==> src/rtl/ddr_pair_deframer_if.sv <==
// ddr_pair_deframer_if: DDR pair input stream and aligned payload word output bundle
interface ddr_pair_deframer_if #(parameter int WORD_W = 32);
  logic [1:0]        pair_in;
  logic              pair_valid;
  logic              clear_stats;
  logic [WORD_W-1:0] word_out;
  logic              word_valid;
  logic              frame_start;
  logic              locked;
  logic [15:0]       sync_err_cnt;
  modport master (
    output pair_in, pair_valid, clear_stats,
    input  word_out, word_valid, frame_start, locked, sync_err_cnt
  );
  modport slave (
    input  pair_in, pair_valid, clear_stats,
    output word_out, word_valid, frame_start, locked, sync_err_cnt
  );
endinterface

==> src/rtl/ddr_pair_deframer.sv <==
// ddr_pair_deframer: locates a sync word in a DDR pair stream, confirms lock and emits aligned payload words
module ddr_pair_deframer #(
  parameter int                WORD_W        = 32,
  parameter logic [WORD_W-1:0] SYNC_WORD     = 32'hA5C3_F00F,
  parameter int                PAYLOAD_WORDS = 15,
  parameter int                VERIFY_FRAMES = 2,
  parameter int                MISS_LIMIT    = 3
) (
  input logic               clk_internal,
  input logic               rst,
  ddr_pair_deframer_if.slave bus
);
  localparam int P    = WORD_W / 2;
  localparam int PC_W = $clog2(P);
  localparam int WC_W = $clog2(PAYLOAD_WORDS + 1);
  localparam int HC_W = $clog2(VERIFY_FRAMES + 2);
  localparam int MC_W = $clog2(MISS_LIMIT + 2);
  typedef enum logic [1:0] {HUNT, VERIFY, LOCKED} state_t;
  state_t            r_state, w_state_nxt;
  logic [WORD_W-1:0] r_sr, w_sr_nxt;
  logic [PC_W-1:0]   r_pcnt, w_pcnt_nxt;
  logic [WC_W-1:0]   r_wcnt, w_wcnt_nxt;
  logic [HC_W-1:0]   r_hits, w_hits_nxt;
  logic [MC_W-1:0]   r_miss, w_miss_nxt;
  logic [15:0]       r_err, w_err_nxt;
  logic [WORD_W-1:0] r_word, w_word_nxt;
  logic              r_word_valid, w_word_valid_nxt;
  logic              r_frame_start, w_frame_start_nxt;
  logic              w_hit, w_done, w_slot;
  // The sync compare looks at the shift register as it will be after this pair
  always_comb begin
    w_sr_nxt          = {r_sr[WORD_W-3:0], bus.pair_in};
    w_hit             = w_sr_nxt == SYNC_WORD;
    w_done            = bus.pair_valid && r_state != HUNT && r_pcnt == PC_W'(P - 1);
    w_slot            = r_wcnt == WC_W'(PAYLOAD_WORDS);
    w_state_nxt       = r_state;
    w_pcnt_nxt        = r_pcnt;
    w_wcnt_nxt        = r_wcnt;
    w_hits_nxt        = r_hits;
    w_miss_nxt        = r_miss;
    w_err_nxt         = r_err;
    w_word_nxt        = r_word;
    w_word_valid_nxt  = 1'b0;
    w_frame_start_nxt = 1'b0;
    if (r_state == HUNT) begin
      if (bus.pair_valid && w_hit) begin
        w_state_nxt = VERIFY;
        w_pcnt_nxt  = '0;
        w_wcnt_nxt  = '0;
        w_hits_nxt  = '0;
      end
    end else if (bus.pair_valid) begin
      w_pcnt_nxt = w_done ? '0 : r_pcnt + 1'b1;
      w_wcnt_nxt = !w_done ? r_wcnt : w_slot ? '0 : r_wcnt + 1'b1;
      if (w_done && !w_slot && r_state == LOCKED) begin
        w_word_nxt        = w_sr_nxt;
        w_word_valid_nxt  = 1'b1;
        w_frame_start_nxt = r_wcnt == '0;
      end
      if (w_done && w_slot && r_state == VERIFY) begin
        w_hits_nxt  = r_hits + 1'b1;
        w_miss_nxt  = '0;
        w_state_nxt = !w_hit ? HUNT : (w_hits_nxt == HC_W'(VERIFY_FRAMES)) ? LOCKED : VERIFY;
      end
      // Flywheel: a missed sync keeps framing until MISS_LIMIT misses in a row
      if (w_done && w_slot && r_state == LOCKED) begin
        w_miss_nxt  = w_hit ? '0 : r_miss + 1'b1;
        w_err_nxt   = (w_hit || &r_err) ? r_err : r_err + 16'd1;
        w_state_nxt = (!w_hit && w_miss_nxt == MC_W'(MISS_LIMIT)) ? HUNT : LOCKED;
      end
    end
    if (bus.clear_stats) w_err_nxt = '0;
  end
  always_ff @(posedge clk_internal or posedge rst) begin
    if (rst) begin
      r_state       <= HUNT;
      r_sr          <= '0;
      r_pcnt        <= '0;
      r_wcnt        <= '0;
      r_hits        <= '0;
      r_miss        <= '0;
      r_err         <= '0;
      r_word        <= '0;
      r_word_valid  <= 1'b0;
      r_frame_start <= 1'b0;
    end else begin
      r_state       <= w_state_nxt;
      r_sr          <= bus.pair_valid ? w_sr_nxt : r_sr;
      r_pcnt        <= w_pcnt_nxt;
      r_wcnt        <= w_wcnt_nxt;
      r_hits        <= w_hits_nxt;
      r_miss        <= w_miss_nxt;
      r_err         <= w_err_nxt;
      r_word        <= w_word_nxt;
      r_word_valid  <= w_word_valid_nxt;
      r_frame_start <= w_frame_start_nxt;
    end
  end
  assign bus.word_out     = r_word;
  assign bus.word_valid   = r_word_valid;
  assign bus.frame_start  = r_frame_start;
  assign bus.locked       = r_state == LOCKED;
  assign bus.sync_err_cnt = r_err;
endmodule
==> src/flat_wrapper.sv <==
// flat-port wrapper written by rule: the top's interface ports become plain ports
module ddr_pair_deframer_flat 
#(
  parameter int                WORD_W        = 32,
  parameter logic [WORD_W-1:0] SYNC_WORD     = 32'hA5C3_F00F,
  parameter int                PAYLOAD_WORDS = 15,
  parameter int                VERIFY_FRAMES = 2,
  parameter int                MISS_LIMIT    = 3
)
  (clk_internal, rst, bus_pair_in, bus_pair_valid, bus_clear_stats, bus_word_out, bus_word_valid, bus_frame_start, bus_locked, bus_sync_err_cnt);
  ddr_pair_deframer_if #(.WORD_W(WORD_W)) bus_i ();
  input logic clk_internal;
  input logic rst;
  input wire logic [$bits(bus_i.pair_in)-1:0] bus_pair_in;
  input wire logic [$bits(bus_i.pair_valid)-1:0] bus_pair_valid;
  input wire logic [$bits(bus_i.clear_stats)-1:0] bus_clear_stats;
  output wire logic [$bits(bus_i.word_out)-1:0] bus_word_out;
  output wire logic [$bits(bus_i.word_valid)-1:0] bus_word_valid;
  output wire logic [$bits(bus_i.frame_start)-1:0] bus_frame_start;
  output wire logic [$bits(bus_i.locked)-1:0] bus_locked;
  output wire logic [$bits(bus_i.sync_err_cnt)-1:0] bus_sync_err_cnt;
  assign bus_i.pair_in = bus_pair_in;
  assign bus_i.pair_valid = bus_pair_valid;
  assign bus_i.clear_stats = bus_clear_stats;
  assign bus_word_out = bus_i.word_out;
  assign bus_word_valid = bus_i.word_valid;
  assign bus_frame_start = bus_i.frame_start;
  assign bus_locked = bus_i.locked;
  assign bus_sync_err_cnt = bus_i.sync_err_cnt;
  ddr_pair_deframer #(.WORD_W(WORD_W), .SYNC_WORD(SYNC_WORD), .PAYLOAD_WORDS(PAYLOAD_WORDS), .VERIFY_FRAMES(VERIFY_FRAMES), .MISS_LIMIT(MISS_LIMIT)) u_core (.clk_internal(clk_internal), .rst(rst), .bus(bus_i));
endmodule
==> config.mk <==
export PLATFORM = asap7
export DESIGN_NAME = ddr_pair_deframer_flat
export DESIGN_NICKNAME = d
export VERILOG_FILES = /design/src/rtl/ddr_pair_deframer_if.sv /design/src/rtl/ddr_pair_deframer.sv /design/src/flat_wrapper.sv
export SDC_FILE = /design/constraint.sdc
export NUM_CORES = 1
export LEC_CHECK = 0
export BUFFER_PORTS_ARGS = -buffer_cell BUFx2_ASAP7_75t_R
export CAP_MARGIN = 10
export CORE_UTILIZATION = 59
export CORNER = WC
export CTS_CLUSTER_DIAMETER = 10
export DETAILED_ROUTE_END_ITERATION = 16
export GPL_ROUTABILITY_DRIVEN = 0
export GPL_TIMING_DRIVEN = 0
export PLACE_DENSITY = 0.86
export SYNTH_ARGS = -nofsm -noshare
export SYNTH_HDL_FRONTEND = slang
export SYNTH_SLANG_ARGS = --single-unit
==> constraint.sdc <==
# times in ps, capacitances in fF
create_clock -name clk_internal -period 540 [get_ports clk_internal]
set_input_delay 54 -clock clk_internal [delete_from_list [all_inputs] [get_ports clk_internal]]
set_output_delay 54 -clock clk_internal [all_outputs]
set_load 0.5 [all_outputs]
Word level (Yosys, flattened, before mapping)
Cells that the tools add are included.
Widths: inputs -> output; s select.
{ "word_totals": {"input_bits": 6, "regBits": 95} }
{ "classes": {"reduce_logical": 30, "eq_ne": 10, "n_mux": 34, "bitwise_logic": 1, "n_addsub": 5} }
{ "op_table": {"columns": ["operator", "n"], "rows": [
  ["$mux 16", 5],
  ["$eq 32x32->1 const B", 1],
  ["$mux 4", 8],
  ["$mux 2", 12],
  ["$add 16x1->16 const B", 1],
  ["$reduce_and 16->1", 1],
  ["$reduce_and 3->1", 5],
  ["$reduce_bool 2->1", 7],
  ["$logic_and 1x1->1", 9],
  ["$mux 3", 3],
  ["$add 4x1->4 const B", 2],
  ["$eq 4x4->1 const B", 2],
  ["$mux 1", 6],
  ["$ne 2x2->1 const B", 3],
  ["$eq 2x2->1 const B", 2],
  ["$logic_not 4->1", 1],
  ["$reduce_and 4->1", 1],
  ["$add 3x1->3 const B", 1],
  ["$eq 3x2->1 const B", 1],
  ["$reduce_bool 3->1", 1],
  ["$add 2x1->2 const B", 1],
  ["$eq 2x1->1 const B", 1],
  ["$logic_not 1->1", 2],
  ["$logic_not 2->1", 1],
  ["3 further kinds", 3]
]} }

Logic depth before layout (Yosys ltp)
Gate-level depths: netlist (run 1).
{ "logic_depth": {"depth_word": 9, "mapped_depth": 9} }

Worst setup path after synthesis (run 1)
OpenSTA, ideal clock, no wires.
{ "synth_timing": {"kind": "register -> register", "startpoint": "reg u_core.r_wcnt[0]", "endpoint": "reg u_core.r_err[12], in the netlist u_core.bus.sync_err_cnt[12]", "path_buffers": 1, "required_ps": 504.4, "period_less_slack_ps": 512.5, "path_stages_with_launch": 8, "slack_ps": 27.5, "setup_time_ps": 35.6, "arrival_time_ps": 476.9, "cell_sequence": "DFFASRHQNx1 -> OR4x2 -> OR5x1 -> AO21x1 -> AO31x2 -> BUFx12f -> OR4x2 -> NAND2x2"} }
{ "synth_via": {"elab_chain_cells": 5} }
{ "synth_rtl": {"columns": ["item", "line", "rtl"], "rows": [
  ["start: declaration", "ddr_pair_deframer.sv:22", "logic [WC_W-1:0] r_wcnt, w_wcnt_nxt;"],
  ["start signal: assignment", "ddr_pair_deframer.sv:90", "r_wcnt <= w_wcnt_nxt;"],
  ["$eq 4x4->1", "ddr_pair_deframer.sv:35", "w_slot = r_wcnt == WC_W'(PAYLOAD_WORDS);"],
  ["$logic_and 1x1->1 (2 in series)", "ddr_pair_deframer.sv:66", "if (w_done && w_slot && r_state == LOCKED) begin"],
  ["$reduce_bool 2->1 (no line)", null, null],
  ["$reduce_and 4->1 (no line)", null, null],
  ["end signal: assignment", "ddr_pair_deframer.sv:93", "r_err <= w_err_nxt;"],
  ["end: declaration", "ddr_pair_deframer.sv:25", "logic [15:0] r_err, w_err_nxt;"]
]} }
No other way between the ends.
A chain may end at the register's enable or synchronous reset.

Worst setup path after layout (run 1)
{ "layout_timing": {"startpoint": "reg u_core.r_wcnt[3]", "endpoint": "reg u_core.r_err[12], in the netlist u_core.bus.sync_err_cnt[12]"} }
Same word-level chain as after synthesis.

==> results of run 1 <==
-- power groups by stage --
stage               Combinational [W]   Clock, W  Sequential [W]
floorplan                   0.0000406          0        0.000146
global placement            0.0000443          0        0.000149
detailed placement          0.0000465          0        0.000149
CTS                         0.0000496  0.0000964        0.000144
global route                0.0000530   0.000102        0.000144
finish                      0.0000503  0.0000959        0.000144
-- worst max-delay path by stage --
stage | slack (ps) | to | startpoint
2_1_floorplan | 28 | u_core.bus.sync_err_cnt[12] | u_core.r_wcnt[0]
3_3_place_gp | -87 | u_core.bus.word_out[24] | rst
3_5_place_dp | 2 | u_core.bus.sync_err_cnt[12] | u_core.r_wcnt[0]
4_1_cts | 8 | u_core.bus.word_out[7] | u_core.r_pcnt[1]
5_1_grt | -1 | u_core.bus.sync_err_cnt[11] | u_core.r_wcnt[3]
6_report | 12 | u_core.bus.sync_err_cnt[12] | u_core.r_wcnt[3]
-- worst reg2reg max path, delay by kind of cell (launching register included) --
family | cells | stage delay, ps
flip-flops | 1 | 123
buffers and inverters | 1 | 32
AND/OR/NAND/NOR | 4 | 272
AO/OA/AOI/OAI | 2 | 76
-- through the flow --
step | total power, W | TNS (ps) | util
6_report | 0.000290 | 0 | 0.719
5_1_grt | 0.000299 | -0.992 | 0.719
4_1_cts | 0.000290 | 0 | 0.717
3_5_place_dp | 0.000195 | 0 | 0.696
3_3_place_gp | 0.000193 | -7936 | 0.690
2_1_floorplan | 0.000187 | 0 | -
-- flip-flops by register name, summed over array words and instances, names as in the netlist --
signal                   count
u_core.r_state               2
u_core.r_miss                3
u_core.r_hits                2
u_core.bus.frame_start       1
u_core.bus.word_valid        1
u_core.bus.sync_err_cnt     16
u_core.bus.word_out         32
u_core.r_wcnt                4
u_core.r_pcnt                4
u_core.r_sr                 30
-- final cells by class --
type	count	area (µm²)
buffer	28	2.55
clock buffer	11	1.33
clock inverter	5	0.656
fill	567	33.1
inverter	84	3.72
multi-input combinational	278	28.6
sequential	95	36.0
tap	80	2.33
tie	95	4.16
timing repair buffer	67	5.38
-- synthesized netlist by cell type --
| cell | number | share of area |
|---|---|---|
| NOR3x2_ASAP7_75t_R | 1 | 0.0041 |
| OR2x2_ASAP7_75t_R | 4 | 0.0049 |
| OR2x4_ASAP7_75t_R | 2 | 0.0033 |
| AND5x2_ASAP7_75t_R | 1 | 0.0041 |
| TIEHIx1_ASAP7_75t_R | 1 | 0.00062 |
| AO221x2_ASAP7_75t_R | 2 | 0.0045 |
| OAI21x1_ASAP7_75t_R | 10 | 0.016 |
| INVx1_ASAP7_75t_R | 84 | 0.052 |
| NAND2x1_ASAP7_75t_R | 69 | 0.085 |
| BUFx6f_ASAP7_75t_R | 2 | 0.0041 |
| OA21x2_ASAP7_75t_R | 69 | 0.099 |
| AND4x1_ASAP7_75t_R | 4 | 0.0058 |
| BUFx3_ASAP7_75t_R | 5 | 0.0062 |
| XNOR2x2_ASAP7_75t_R | 1 | 0.0023 |
| AO221x1_ASAP7_75t_R | 2 | 0.0041 |
| AO32x1_ASAP7_75t_R | 6 | 0.0099 |
| BUFx12f_ASAP7_75t_R | 1 | 0.0037 |
| OR3x1_ASAP7_75t_R | 12 | 0.015 |
| BUFx4f_ASAP7_75t_R | 2 | 0.0033 |
| NAND2x2_ASAP7_75t_R | 1 | 0.0021 |
| AOI22x1_ASAP7_75t_R | 2 | 0.0041 |
| AND2x4_ASAP7_75t_R | 1 | 0.0021 |
| NOR2x1_ASAP7_75t_R | 19 | 0.023 |
| OA31x2_ASAP7_75t_R | 1 | 0.0031 |
| AND3x1_ASAP7_75t_R | 5 | 0.0062 |
| AOI21x1_ASAP7_75t_R | 5 | 0.0082 |
| AO31x2_ASAP7_75t_R | 1 | 0.0033 |
| DFFASRHQNx1_ASAP7_75t_R | 95 | 0.51 |
| OR5x1_ASAP7_75t_R | 5 | 0.0082 |
| OR4x1_ASAP7_75t_R | 6 | 0.0086 |
| NOR2x2_ASAP7_75t_R | 1 | 0.0021 |
| NAND3x1_ASAP7_75t_R | 1 | 0.0023 |
| NOR3x1_ASAP7_75t_R | 1 | 0.0023 |
| OR4x2_ASAP7_75t_R | 3 | 0.0049 |
| BUFx2_ASAP7_75t_R | 18 | 0.019 |
| AOI211x1_ASAP7_75t_R | 1 | 0.0025 |
| OAI22x1_ASAP7_75t_R | 3 | 0.0062 |
| AND5x1_ASAP7_75t_R | 4 | 0.0066 |
| AO21x1_ASAP7_75t_R | 13 | 0.016 |
| OA211x2_ASAP7_75t_R | 7 | 0.012 |
| AND2x2_ASAP7_75t_R | 10 | 0.012 |
| AND4x2_ASAP7_75t_R | 5 | 0.0082 |
-- cell families after synthesis --
| group | Yosys count | synth area share |
|---|---|---|
| other | 1 | 0.000618 |
| AND/OR/NAND/NOR | 155 | 0.212 |
| XOR/XNOR | 1 | 0.00226 |
| AO/OA/AOI/OAI | 122 | 0.189 |
| flip-flops | 95 | 0.508 |
| buffers and inverters | 112 | 0.0877 |
-- metal layers --
metal  track usage  vias to the layer above  part of all wire
M1               -                     1839                 -
M7               0                        -                 0
M5          0.0252                        2             0.031
M3           0.205                      323              0.53
M6               0                        0                 0
M2           0.214                     2700              0.34
M4          0.0235                       51              0.10
-- repair_timing --
action | 4_1_cts | 5_1_grt
setup buffers | 1 | 3
endpoints found under the setup margin | 4 | 6
hold endpoints to repair | 26 | 0
gates cloned | 0 | 0
gates resized for setup | 0 | 1
hold buffers | 6 | 0
==> impl_metrics.py, run 1 <==
metrics = {
    "drt": {
        "antenna_left": 0,
        "post_drt_wl_per_cell_um": 1.71,
        "wl_m2_um": 431,
        "drc": 0,
        "wl_m4_um": 127,
        "drt-pass1-iter-count": 3,
        "drt_iter0_markers": 130,
        "routed_wirelength_um": 1270,
        "dr_wl_m3_um": 669,
        "route.detailed.vias_per_inst": 6.62,
        "routed-via-count": 4915,
    },
    "pwr": {
        "swShare": 0.340,
        "power.net_switching_w": 0.0000986,
        "power.share.combinational": 0.174,
        "p_int_w": 0.000190,
        "static-leakage-power_nw": 918,
        "seq_power_share": 0.495,
        "power.density_nw_per_um2": 3420,
        "irDropWorstVdd_mv": 2.42,
        "power.clock.fraction": 0.331,
    },
    "sta": {
        "setup_viol_count_final": 0,
        "worst_tran_pin_value_ps": 119,
        "timing.final.hold_violations": 0,
        "max_slew_margin": 0.628,
        "holdWs_ps": 9.62,
        "finalWorstPathRequiredPeriod_ps": 528,
        "rsz0062_at_grt": "yes",
        "post-route-period-util": 0.979,
        "layout_setup_ws_ps": 11.5,
        "timing.final.max_slew_violations": 0,
        "maxClockFrequency_ghz": 1.89,
        "timing.clock.skew_ps": 8.20,
    },
    "min_path": {
        "worstHoldEndpoint": "u_core.bus.sync_err_cnt[12]",
        "timing.hold.worst.start": "bus_clear_stats",
        "worst_hold_path_type": "in2reg",
        "hold_depth": 4,
    },
    "cells_and_area": {
        "finalNonFillerCells": 743,
        "insertedDiodeCount": 0,
        "layout_common_cells": "95 x DFFASRHQNx1_ASAP7_75t_R, 95 x TIEHIx1_ASAP7_75t_R, 83 x INVx1_ASAP7_75t_R",
        "fraction_of_final_layout_cells_sized_beyond_drive_strength_1": 0.335,
        "layout.nets": 664,
        "post-route-cell-area_um2": 84.7,
        "area_growth_syn_to_layout_pct": 19.6,
    },
    "clock_tree": {
        "clock_tree.root_cell": "BUFx4_ASAP7_75t_R",
        "max-clock-path-buffers": 2,
        "clk_pin_slew_ps": 43,
        "cts_tree": "built",
        "clk_latency_ps": 97,
        "cts_num_sinks": 95,
        "cts_buffers": 9,
        "htree_levels": 3,
    },
    "global_route": {
        "grtUsageTotal": 0.0957,
        "grt_first_pass_wirelength_um": 2100,
        "overflow": 0,
        "number_of_global_route_vias_before_repair": 4543,
        "largest_net_degree_at_the_start_of_global_routing": 43,
    },
    "placement": {
        "buffer_ports.inserted": 55,
        "dp.cells": 717,
        "post-place-ws_ps": 1.87,
        "place_hpwl_um": 959,
        "placed_area_um2": 82.0,
    },
    "logic_synthesis": {
        "synth.distinct_cells": 42,
        "yosysSeqAreaShare": 0.508,
        "yosysWarningCount": 1,
        "avgSynthCellArea_um2": 0.146,
        "syn-cell-area_um2": 70.8,
        "synth_cells": 486,
        "synth_register_bits": 95,
    },
    "floorplanning": {
        "num_rows": 40,
        "die_height_um": 13.0,
        "die_x_um": 13.0,
        "fp.dieArea_um2": 168,
        "ioPinCount": 57,
        "design.core.area_um2": 118,
        "initial_utilization": 0.601,
    },
    "outcome": {
        "run_status": "finished clean",
    },
    "worst_setup_path": {
        "reg2reg_to": "u_core.bus.sync_err_cnt[12]",
        "cp_slowest_cell": "DFFASRHQNx1_ASAP7_75t_R",
        "worst_r2r_path_depth": 7,
        "worst-r2r-setup-slack_ps": 12,
        "start_kind": "register",
        "crit_chain": "OR4x2 -> OR5x1 -> AO21x1 -> AO31x2 -> BUFx12f -> OR4x2 -> NAND2x2",
        "worst_ep_arrival_time_ps": 597,
        "critical_path.endpoint_type": "register",
        "reg2reg_from": "u_core.r_wcnt[3]",
        "critical-path-top-cell-by-count": "OR4x2_ASAP7_75t_R",
        "critPathBufInv": 1,
        "worst_path_dominant_cell_family": "simple AND/OR/NAND/NOR gates",
        "worstSetupPathDepth": 7,
        "critPathMaxStageDelay_ps": 123,
        "critical_path_peak_fanout": 10,
        "timing.setup.critical_path_class": "reg2reg",
        "cp_data_required_time_ps": 609,
    },
    "flow_run": {
        "max-cap-violations": 0,
    },
}
Power figures use the tool's default switching activity.
==> run 2: changes to the inputs <==
--- a/config.mk
+++ b/config.mk
@@ -13,6 +13,7 @@
 export DETAILED_ROUTE_END_ITERATION = 16
 export GPL_ROUTABILITY_DRIVEN = 0
 export GPL_TIMING_DRIVEN = 0
+export HOLD_SLACK_MARGIN = 10.0
 export PLACE_DENSITY = 0.86
 export SYNTH_ARGS = -nofsm -noshare
 export SYNTH_HDL_FRONTEND = slang
==> run 2 against run 1 <==
Register-to-register slack about the same. Sequential cell count stayed put. Setup slack better by 0.095 ps. Die area unchanged. First-iteration DRC count fell by 19%. Critical endpoint unchanged. Largest cell class unchanged. Global-route usage about the same. Core utilization up 0.062 points. Critical path depth stayed put. Clock power hardly changed.
==> impl_metrics.py, run 2 (synthesis gave the netlist of run 1 again) <==
metrics = {
    "floorplanning": {
        "initial_utilization": 0.601,
        "fp.dieArea_um2": 168,
        "num_rows": 40,
        "ioPinCount": 57,
        "die_height_um": 13.0,
        "design.core.area_um2": 118,
        "die_x_um": 13.0,
    },
    "pwr": {
        "power.density_nw_per_um2": 3420,
        "static-leakage-power_nw": 919,
        "p_int_w": 0.000190,
        "seq_power_share": 0.495,
        "power.net_switching_w": 0.0000986,
        "power.share.combinational": 0.174,
        "power.clock.fraction": 0.331,
        "irDropWorstVdd_mv": 2.41,
        "swShare": 0.340,
    },
    "min_path": {
        "worst_hold_path_type": "in2reg",
    },
    "clock_tree": {
        "clock_tree.root_cell": "BUFx4_ASAP7_75t_R",
        "clk_latency_ps": 97,
        "htree_levels": 3,
        "cts_num_sinks": 95,
        "cts_tree": "built",
        "cts_buffers": 9,
        "max-clock-path-buffers": 2,
        "clk_pin_slew_ps": 43,
    },
    "global_route": {
        "largest_net_degree_at_the_start_of_global_routing": 43,
        "overflow": 0,
        "grtUsageTotal": 0.0959,
        "number_of_global_route_vias_before_repair": 4548,
        "grt_first_pass_wirelength_um": 2100,
    },
    "drt": {
        "route.detailed.vias_per_inst": 6.59,
        "drt_iter0_markers": 105,
        "drt-pass1-iter-count": 3,
        "routed-via-count": 4906,
        "routed_wirelength_um": 1270,
        "post_drt_wl_per_cell_um": 1.70,
        "wl_m4_um": 125,
        "drc": 0,
        "wl_m2_um": 431,
        "dr_wl_m3_um": 673,
        "antenna_left": 0,
    },
    "sta": {
        "totalNegativeSetupSlack_ps": 0,
        "timing.clock.skew_ps": 8.18,
        "timing.final.max_slew_violations": 0,
        "maxClockFrequency_ghz": 1.89,
        "worst_tran_pin_value_ps": 120,
        "max_slew_margin": 0.624,
        "rsz0062_at_grt": "yes",
        "layout_setup_ws_ps": 11.6,
        "post-route-period-util": 0.978,
        "timing.final.hold_violations": 0,
        "setup_viol_count_final": 0,
        "finalWorstPathRequiredPeriod_ps": 528,
    },
    "worst_setup_path": {
        "cp_data_required_time_ps": 609,
        "critical_path.endpoint_type": "register",
        "critical_path_peak_fanout": 10,
        "timing.setup.critical_path_class": "reg2reg",
        "worst_ep_arrival_time_ps": 597,
        "start_kind": "register",
    },
    "cells_and_area": {
        "fraction_of_final_layout_cells_sized_beyond_drive_strength_1": 0.336,
        "area_growth_syn_to_layout_pct": 19.7,
        "layout.nets": 665,
        "max_ffs_per_register": 32,
        "layout_common_cells": "95 x DFFASRHQNx1_ASAP7_75t_R, 95 x TIEHIx1_ASAP7_75t_R, 83 x INVx1_ASAP7_75t_R, 83 x BUFx2_ASAP7_75t_R",
        "insertedDiodeCount": 0,
    },
    "placement": {
        "buffer_ports.inserted": 55,
        "post-place-ws_ps": 1.87,
        "place_hpwl_um": 959,
    },
    "outcome": {
        "run_status": "finished clean",
    },
    "flow_run": {
        "max-cap-violations": 0,
    },
}
## run 2: changes by cell type in the layout (fill, tap and decap cells not counted)
cell,before,now
BUFx2_ASAP7_75t_R,82,83
## run 2: power groups by stage
stage          clock [W]  combinational [W]  sequential, W
2_1_floorplan          0          0.0000406       0.000146
3_3_place_gp           0          0.0000443       0.000149
3_5_place_dp           0          0.0000465       0.000149
4_1_cts        0.0000964          0.0000496       0.000144
5_1_grt         0.000102          0.0000531       0.000144
6_report       0.0000959          0.0000505       0.000144
## run 2: through the flow
stage	area, µm²	std cells	utilization	total power (W)	hold WS [ps]
after global routing	84.8	744	0.720	0.000299	14.3
after CTS	84.5	741	0.718	0.000290	17.2
final	84.8	744	0.720	0.000290	20.0
after floorplan	74.9	580	-	0.000187	68.7
after detailed placement	82.0	717	0.696	0.000195	72.3
after global placement	81.3	715	0.690	0.000193	71.1
## run 2: path summary, 6_finish.rpt
check | slack, ps | startpoint | to | depth (start not counted)
max | 12 | u_core.r_wcnt[3] | u_core.bus.sync_err_cnt[12] | 7
min reg2reg | 92 | u_core.r_miss[0] | u_core.r_miss[0] | 1
min | 20 | bus_pair_in[0] | u_core.r_sr[0] | 3
min in group asynchronous | 22 | rst | u_core.bus.sync_err_cnt[8] | 4
max in group asynchronous | 372 | rst | u_core.r_sr[10] | 6
max reg2reg | 12 | u_core.r_wcnt[3] | u_core.bus.sync_err_cnt[12] | 7
## run 2: cell type report
| cell class | count | area [µm²] |
|---|---|---|
| plain buffers | 28 | 2.55 |
| inverters | 84 | 3.72 |
| flip-flops and latches | 95 | 36.0 |
| fillers | 566 | 33.0 |
| multi-input cells | 278 | 28.6 |
| clock inverters | 5 | 0.656 |
| clock buffers | 11 | 1.33 |
| tie cells | 95 | 4.16 |
| well taps | 80 | 2.33 |
| repair buffers | 68 | 5.45 |
## run 2: repair_timing
action	4_1_cts	5_1_grt
cloned	0	0
setup buffers	1	3
setup endpoints to repair	4	6
hold buffers	7	0
hold endpoints to repair	26	0
gates resized for setup	0	1
## run 2: critical path, stage by stage, from the launching register on
cell	delay [ps]
DFFASRHQNx1_ASAP7_75t_R	124
OR4x2_ASAP7_75t_R	96
OR5x1_ASAP7_75t_R	81
AO21x1_ASAP7_75t_R	38
AO31x2_ASAP7_75t_R	37
BUFx12f_ASAP7_75t_R	31
OR4x2_ASAP7_75t_R	74
NAND2x2_ASAP7_75t_R	18
## run 2: per-layer routing
layer,global-route usage,up-vias,share of wire
M2,0.215,2693,0.34
M4,0.0232,53,0.099
M1,-,1841,-
M5,0.0252,2,0.030
M3,0.205,317,0.53
M7,0,-,0
M6,0,0,0
==> run 3: changes to the inputs <==
--- a/config.mk
+++ b/config.mk
@@ -7,7 +7,9 @@
 export LEC_CHECK = 0
 export BUFFER_PORTS_ARGS = -buffer_cell BUFx2_ASAP7_75t_R
 export CAP_MARGIN = 10
-export CORE_UTILIZATION = 59
+export CELL_PAD_IN_SITES_DETAIL_PLACEMENT = 1
+export CELL_PAD_IN_SITES_GLOBAL_PLACEMENT = 1
+export CORE_UTILIZATION = 48
 export CORNER = WC
 export CTS_CLUSTER_DIAMETER = 10
 export DETAILED_ROUTE_END_ITERATION = 16
==> run 3 against run 2 <==
Setup slack improved by 6.0 ps. Clock power rose by 7%. Non-clock buffer count rose by 4. Sequential cell count did not move. Critical path depth did not move. Sequential share of layout area fell by 0.32 points. Routed wire length rose by 12%. Cell area rose by 0.76%. Via count fell by 1.3%. Global-route usage fell by 0.48 points. Combinational power rose by 2%.
==> impl_metrics.py, run 3 (synthesis gave the netlist of run 1 again) <==
metrics = {
    "outcome": {
        "run_status": "finished clean",
    },
    "cells_and_area": {
        "layout.nets": 669,
        "fraction_of_final_layout_cells_sized_beyond_drive_strength_1": 0.340,
        "seqCellArea_um2": 36.0,
        "area_growth_syn_to_layout_pct": 20.6,
        "finalNonFillerCells": 755,
        "layout_common_cells": "95 x DFFASRHQNx1_ASAP7_75t_R, 95 x TIEHIx1_ASAP7_75t_R, 85 x BUFx2_ASAP7_75t_R",
        "max_ffs_per_register": 32,
        "postLayoutCoreUtil": 0.594,
        "insertedDiodeCount": 0,
        "multi_input_combinational_cell_area_um2": 28.6,
        "final.fill_count": 1059,
    },
    "worst_setup_path": {
        "critical_path.endpoint_type": "register",
        "worst_ep_arrival_time_ps": 592,
        "critical_path_peak_fanout": 10,
        "timing.setup.critical_path_class": "reg2reg",
        "critPathLaunch": "u_core.r_wcnt[3]",
        "cp_data_required_time_ps": 610,
        "reg2reg_from": "u_core.r_wcnt[3]",
        "start_kind": "register",
    },
    "drt": {
        "drt_iter0_markers": 71,
        "wl_m4_um": 91,
        "antenna_left": 0,
        "routed_wirelength_um": 1420,
        "dr_wl_m3_um": 750,
        "routed-via-count": 4844,
        "route.detailed.vias_per_inst": 6.42,
        "post_drt_wl_per_cell_um": 1.88,
        "drc": 0,
        "wl_m2_um": 528,
        "drt-pass1-iter-count": 4,
    },
    "sta": {
        "post-route-period-util": 0.967,
        "maxClockFrequency_ghz": 1.91,
        "timing.final.max_slew_violations": 0,
        "timing.final.hold_violations": 0,
        "finalWorstPathRequiredPeriod_ps": 522,
        "max_slew_margin": 0.621,
        "totalNegativeSetupSlack_ps": 0,
        "holdWs_ps": 18.3,
        "worst_tran_pin_value_ps": 121,
        "timing.clock.skew_ps": 7.01,
        "setup_viol_count_final": 0,
        "rsz0062_at_grt": "no",
    },
    "clock_tree": {
        "cts_buffers": 9,
        "clk_latency_ps": 97,
        "clk_pin_slew_ps": 41,
        "cts_tree": "built",
        "htree_levels": 3,
        "cts_num_sinks": 95,
        "max-clock-path-buffers": 2,
        "clock_tree.root_cell": "BUFx4_ASAP7_75t_R",
    },
    "placement": {
        "place_hpwl_um": 1060,
        "buffer_ports.inserted": 55,
        "dp.cells": 726,
    },
    "floorplanning": {
        "ioPinCount": 57,
        "num_rows": 44,
        "die_height_um": 14.1,
        "design.core.area_um2": 144,
        "die_x_um": 14.1,
        "initial_utilization": 0.493,
        "fp.dieArea_um2": 200,
    },
    "global_route": {
        "number_of_global_route_vias_before_repair": 4889,
        "grt_first_pass_wirelength_um": 2320,
        "largest_net_degree_at_the_start_of_global_routing": 33,
        "grtUsageTotal": 0.0910,
        "overflow": 0,
    },
    "flow_run": {
        "max-cap-violations": 0,
    },
    "min_path": {
        "timing.hold.worst.start": "bus_pair_in[1]",
        "worst_hold_path_type": "in2reg",
    },
    "pwr": {
        "static-leakage-power_nw": 935,
        "power.density_nw_per_um2": 3490,
        "totalPowerFinal_w": 0.000298,
        "irDropWorstVdd_mv": 1.53,
    },
}
-- run 3: cell count changes in the layout (fill, tap and decap cells not counted) --
cell / change
BUFx8_ASAP7_75t_R: +3
INVx3_ASAP7_75t_R: -3
BUFx12f_ASAP7_75t_R: +2
BUFx2_ASAP7_75t_R: +2
BUFx16f_ASAP7_75t_R: -1
BUFx3_ASAP7_75t_R: +1
CKINVDCx5p33_ASAP7_75t_R: -1
INVx1_ASAP7_75t_R: -1
INVx2_ASAP7_75t_R: +1
INVx4_ASAP7_75t_R: +1
INVx6_ASAP7_75t_R: -1
-- run 3: final cells by class --
| cell class | instances | area share |
|---|---|---|
| clock inverter | 1 | 0.00102 |
| tap | 88 | 0.0300 |
| clock buffer | 14 | 0.0217 |
| sequential | 95 | 0.422 |
| buffer | 28 | 0.0300 |
| tie | 95 | 0.0487 |
| timing repair buffer | 72 | 0.0688 |
| multi-input combinational | 278 | 0.334 |
| inverter | 84 | 0.0437 |
-- run 3: stage by stage --
step | instance area (µm²) | worst slack, ps
floorplan | 74.9 | 27.5
global placement | 81.5 | -99.2
detailed placement | 82.4 | -5.08
CTS | 84.9 | 1.62
global route | 85.4 | 7.13
finish | 85.4 | 17.6
-- run 3: path summary, 6_finish.rpt --
kind,to,slack [ps],depth (start not counted)
worst max-delay path,u_core.bus.sync_err_cnt[12],18,7
worst min-delay path,u_core.r_sr[1],18,3
worst max register to register,u_core.bus.sync_err_cnt[12],18,7
worst min register to register,u_core.r_miss[0],92,1
max in group asynchronous,u_core.bus.word_out[23],380,6
min in group asynchronous,u_core.bus.word_out[28],20,4
-- run 3: critical path, stage by stage (launching register included) --
cell	delay, ps
DFFASRHQNx1_ASAP7_75t_R	112
OR4x2_ASAP7_75t_R	94
OR5x1_ASAP7_75t_R	83
AO21x1_ASAP7_75t_R	39
AO31x2_ASAP7_75t_R	38
BUFx12f_ASAP7_75t_R	32
OR4x2_ASAP7_75t_R	76
NAND2x2_ASAP7_75t_R	20
-- run 3: power breakdown --
part           internal, W  total [W]  switching (W)
clock network    0.0000509   0.000103      0.0000523
logic            0.0000223  0.0000516      0.0000286
registers         0.000129   0.000144      0.0000145
total             0.000202   0.000298      0.0000955
-- run 3: repair_timing --
item                                   in CTS  in global routing
endpoints found under the hold margin      29                  1
hold buffers                                7                  1
pin swaps                                   0                  1
setup buffers                               1                  5
resized for setup                           1                  2
setup endpoints to repair                   6                 35
-- run 3: routing by layer --
metal	GRT usage	share of wire	vias up
M7	0	0	-
M6	0	0	0
M5	0.0313	0.035	0
M4	0.0226	0.064	53
M3	0.195	0.53	204
M2	0.195	0.37	2739
M1	-	-	1848
